<file path="config.mk">
export PLATFORM = ihp-sg13g2
export DESIGN_NAME = iter_shift_ctrl
export DESIGN_NICKNAME = d
export VERILOG_FILES = /design/src/rtl/iter_shift_ctrl.sv
export SDC_FILE = /design/constraint.sdc
export NUM_CORES = 1
export LEC_CHECK = 0
export ABC_AREA = 1
export BUFFER_PORTS_ARGS = -buffer_cell sg13g2_buf_2
export CORE_ASPECT_RATIO = 1.4
export CORE_MARGIN = 20
export CORE_UTILIZATION = 61
export CTS_BUF_LIST = sg13g2_buf_8
export DETAILED_ROUTE_END_ITERATION = 8
export GPL_TIMING_DRIVEN = 0
export PLACE_DENSITY = 0.9
export SETUP_SLACK_MARGIN = 0.05
export SLEW_MARGIN = 10
export SYNTH_ARGS = -nofsm -noshare
export SYNTH_HDL_FRONTEND = slang
export SYNTH_SLANG_ARGS = --single-unit
export TNS_END_PERCENT = 20
</file>
<file path="constraint.sdc">
create_clock -name clk -period 1.75 [get_ports clk]
set_input_delay 0.2625 -clock clk [delete_from_list [all_inputs] [get_ports clk]]
set_output_delay 0.2625 -clock clk [all_outputs]
set_load 0.1 [all_outputs]
</file>
<file path="src/rtl/iter_shift_ctrl.sv">
// iter_shift_ctrl: multi-cycle shift/rotate unit.
// A request is latched when idle, and then the shift is applied 2 bits per cycle.
// One extra 1-bit step covers odd amounts. The result is then held in DONE until
// the consumer takes it.
//
// Ports:
//   clk, rst        clock; synchronous active-high reset
//   in_valid/ready  request handshake (ready == idle)
//   operand/amt     value to shift and shift amount
//   oper            00 rotl, 01 sll, 10 sra, 11 srl
//   out_valid/ready result handshake (valid only in DONE)
//   result          registered shifted value
//   busy            high whenever not idle
module iter_shift_ctrl #(
    parameter int WIDTH = 16,
    parameter int AMT_W = 4
) (
    input  logic             clk,
    input  logic             rst,
    input  logic             in_valid,
    output logic             in_ready,
    input  logic [WIDTH-1:0] operand,
    input  logic [AMT_W-1:0] amt,
    input  logic [1:0]       oper,
    output logic             out_valid,
    input  logic             out_ready,
    output logic [WIDTH-1:0] result,
    output logic             busy
);

    typedef enum logic [1:0] {
        IDLE  = 2'd0,
        STEP2 = 2'd1,
        STEP1 = 2'd2,
        DONE  = 2'd3
    } state_t;

    state_t           state, state_nxt;
    logic [AMT_W-1:0] rem;
    logic [AMT_W-1:0] rem_m2;
    logic [1:0]       op_q;

    // Apply one step of the latched operation: two bits when two=1, otherwise one bit.
    function automatic logic [WIDTH-1:0] step(input logic [WIDTH-1:0] r,
                                              input logic [1:0]       op,
                                              input logic             two);
        logic [WIDTH-1:0] s;
        s = r;
        if (two) begin
            case (op)
                2'b00:   s = {r[WIDTH-3:0], r[WIDTH-1:WIDTH-2]};
                2'b01:   s = {r[WIDTH-3:0], 2'b00};
                2'b10:   s = {{2{r[WIDTH-1]}}, r[WIDTH-1:2]};
                default: s = {2'b00, r[WIDTH-1:2]};
            endcase
        end else begin
            case (op)
                2'b00:   s = {r[WIDTH-2:0], r[WIDTH-1]};
                2'b01:   s = {r[WIDTH-2:0], 1'b0};
                2'b10:   s = {r[WIDTH-1], r[WIDTH-1:1]};
                default: s = {1'b0, r[WIDTH-1:1]};
            endcase
        end
        return s;
    endfunction

    assign rem_m2    = rem - AMT_W'(2);
    assign in_ready  = (state == IDLE);
    assign busy      = ~in_ready;
    assign out_valid = (state == DONE);

    always_ff @(posedge clk) begin
        if (rst) state <= IDLE;
        else     state <= state_nxt;
    end

    always_comb begin
        state_nxt = state;
        case (state)
            IDLE: begin
                if (in_valid) begin
                    if (amt >= AMT_W'(2))      state_nxt = STEP2;
                    else if (amt == AMT_W'(1)) state_nxt = STEP1;
                    else                       state_nxt = DONE;
                end
            end
            STEP2: begin
                if (rem_m2 >= AMT_W'(2))      state_nxt = STEP2;
                else if (rem_m2 == AMT_W'(1)) state_nxt = STEP1;
                else                          state_nxt = DONE;
            end
            STEP1:   state_nxt = DONE;
            DONE:    if (out_ready) state_nxt = IDLE;
            default: state_nxt = IDLE;
        endcase
    end

    // Datapath: result, remaining count and latched opcode.
    always_ff @(posedge clk) begin
        if (rst) begin
            result <= '0;
            rem    <= '0;
            op_q   <= 2'b00;
        end else begin
            case (state)
                IDLE: begin
                    if (in_valid) begin
                        result <= operand;
                        rem    <= amt;
                        op_q   <= oper;
                    end
                end
                STEP2: begin
                    result <= step(result, op_q, 1'b1);
                    rem    <= rem_m2;
                end
                STEP1: begin
                    result <= step(result, op_q, 1'b0);
                    rem    <= '0;
                end
                default: ;
            endcase
        end
    end

endmodule

</file>
==> results.md <==
* Die ar. at 0.0130 mm²
* Global-route wire length before repair at 11.8 mm
* Final setup violation count at 0
* Worst Path Max Fanout at 8
* Clock sinks at 24
* PwrDens at 650 mW/mm²
* Postcts setup bufs at 0
* Cell variety after synth at 24
* Average wire per standard cell at 21.7 µm
* Maximum capacitance violations at 0
* Final hold violations at 0
* Metal3 wire length at 2.94 mm
* Sequential element share of the synthesized area at 35.5%
* Maximum vdd drop at 8.17 mV
* Drt pass-1 iters at 4
* Leak Pwr at 88.3 nW
* Post-Route WL at 7.67 mm
* Initial Util at 64.2%
* Vias in the first global route at 1904
* Number of cell rows at 22
* Clock slew at reported path FFs at 0.03 ns
* Status: complete, no violations
* YS warnings at 1
* Post-route DRC at 0
* Share of cells above drive strength 1 at 20.6%
* DIE HEIGHT at 127 µm
* Pin count of the biggest net entering global routing at 9
* Most common cell after layout, fill and taps aside: buf_2
* CP peak stage delay at 0.21 ns
* IO Port Bufs at 44
* Syn Area/Cell at 12.3 µm²
* Clk root buf: buf_8
* Crit path launch type: flop
* Worst path most repeated cell: buf_2
* DR vias at 1986
* Minimum clock period at 1.33 ns
* Required @ worst endpoint at 1.49 ns
* Number of tapcells at 0
* Hpwl dp at 6.32 mm
* Wire length on Metal2 at 4.03 mm
* Die width at 102 µm
* CP endpoint kind: output port
* RSZ-0062 raised after global routing: false
* Fin Setup TNS at 0 ns
* Cell area after synthesis at 0.00331 mm²
* Slew HR at 82.8%
* Routed length on Metal4 at 701 µm
* CTS tree: done
* Via density at 5.61
* Routability Congestion at 0.512
* Arr. time, crit path at 1.07 ns
* Total gr overflow at 0
* Min-delay worst type: primary input to flop
* Crit Path Class: flop to output port
* Initial DRC Count at 127
* # nets final at 382
* Slew Viols, Final at 0
* Slowest-stage cell, CP: buf_2
* Yosys reg bits at 24
* Post-placement cell count at 349
* Crit-path cells: buf_16 -> nor2_2 -> buf_2 -> buf_1 -> inv_1 -> buf_2
* ANT cells at 0
* Tightest Pin Transition at 0.431 ns
* Layout area overhead at 23.3%
* Post-synth top flop: dfrbpq_1
* H-tree levels at 2
* Fmax at 752 MHz
* Initial antenna violation count at 0
* Post-cts resize count at 0
* Core Area at 0.00515 mm²
* Hold_buf cts at 0
* Final Non-Filler Cells at 354
* Post-Syn Instances at 270
* Clk buf depth at 2
* Most frequent cells in the layout: buf_2 (49), nand2_1 (48), o21ai_1 (37)
* Period utilization at 76.0%
* Max-fanout violation count at 0
* Layout filler cell count at 258
* IO Pins at 45
* Detail Route Antenna Nets at 0
* Total CTS buffers at 5
* Total track usage at 8.33%
* Worst Skew at 0.00214 ns
* Clock Latency Late Sink at 0.14 ns
## area by class of cell
type	count	area [µm²]	share of cell area [%]
buffer	13	230	5.65
clock buffer	5	118	2.89
inverter	34	192	4.72
multi-input combinational	198	1700	41.7
sequential	24	1180	28.8
tie	24	174	4.27
timing repair buffer	56	486	11.9
## sequential cells by signal, indices dropped and copies added, names as in the netlist
signal / cells
result: 16
rem: 4
op_q: 2
state: 2
## worst paths after layout
check,startpoint,to,slack (ns),depth (start not counted)
setup / recovery,state[0]$_SDFFE_PP0P_,busy,0.42,6
hold / removal,rst,state[1]$_SDFFE_PP0P_,0.28,2
setup reg to reg,state[0]$_SDFFE_PP0P_,result[8]$_SDFFE_PP0P_,0.44,10
hold reg to reg,rem[0]$_SDFFE_PP0P_,rem[0]$_SDFFE_PP0P_,0.30,2
## per-stage QoR
stage | utilization (%) | power, mW | worst slack (ns) | hold slack, ns | instance area, µm²
6_report | 79.2 | 2.65 | 0.419 | 0.279 | 4080
5_1_grt | 79.2 | 2.77 | 0.316 | 0.292 | 4080
4_1_cts | 79.2 | 2.65 | 0.401 | 0.277 | 4080
3_5_place_dp | 76.9 | 2.30 | 0.442 | 0.297 | 3960
3_3_place_gp | 75.2 | 2.25 | 0.652 | 0.290 | 3870
2_1_floorplan | - | 2.00 | 0.371 | 0.271 | 3470
## critical path: cells and delay by family, from the launching register on
| family | cells | cell delay (ns) |
|---|---|---|
| buffers and inverters | 5 | 0.66 |
| flip-flops | 1 | 0.20 |
| AND/OR/NAND/NOR | 1 | 0.06 |
## layer usage
layer,track usage (%),part of all wire [%]
Metal2,23.0,53
Metal3,11.8,38
Metal5,0,0
Metal4,0.270,9.1
## power by group
group | internal [mW] | total, mW | switching [mW]
Combinational | 0.388 | 1.29 | 0.900
Clock | 0.211 | 0.343 | 0.132
Sequential | 0.935 | 1.02 | 0.0846
Total | 1.53 | 2.65 | 1.12
## cell families after synthesis
| kind of cell | synth area share [%] |
|---|---|
| AO/OA/AOI/OAI | 17.7 |
| XOR/XNOR | 1.32 |
| buffers and inverters | 12.8 |
| flip-flops | 35.5 |
| other | 0.219 |
| AND/OR/NAND/NOR | 32.5 |
## cells in the mapped netlist (4+ instances only)
cell / count / area share [%]
a21oi_1: 21 / 5.8
a22oi_1: 4 / 1.3
buf_2: 5 / 1.4
buf_8: 5 / 3.6
dfrbpq_1: 24 / 36
inv_1: 32 / 5.3
nand2_1: 48 / 11
nand2_2: 6 / 2.0
nand2b_1: 7 / 1.9
nand3_1: 20 / 5.5
nor2_1: 35 / 7.7
nor2b_1: 10 / 2.7
o21ai_1: 37 / 10
Power figures use the tool's default switching activity.
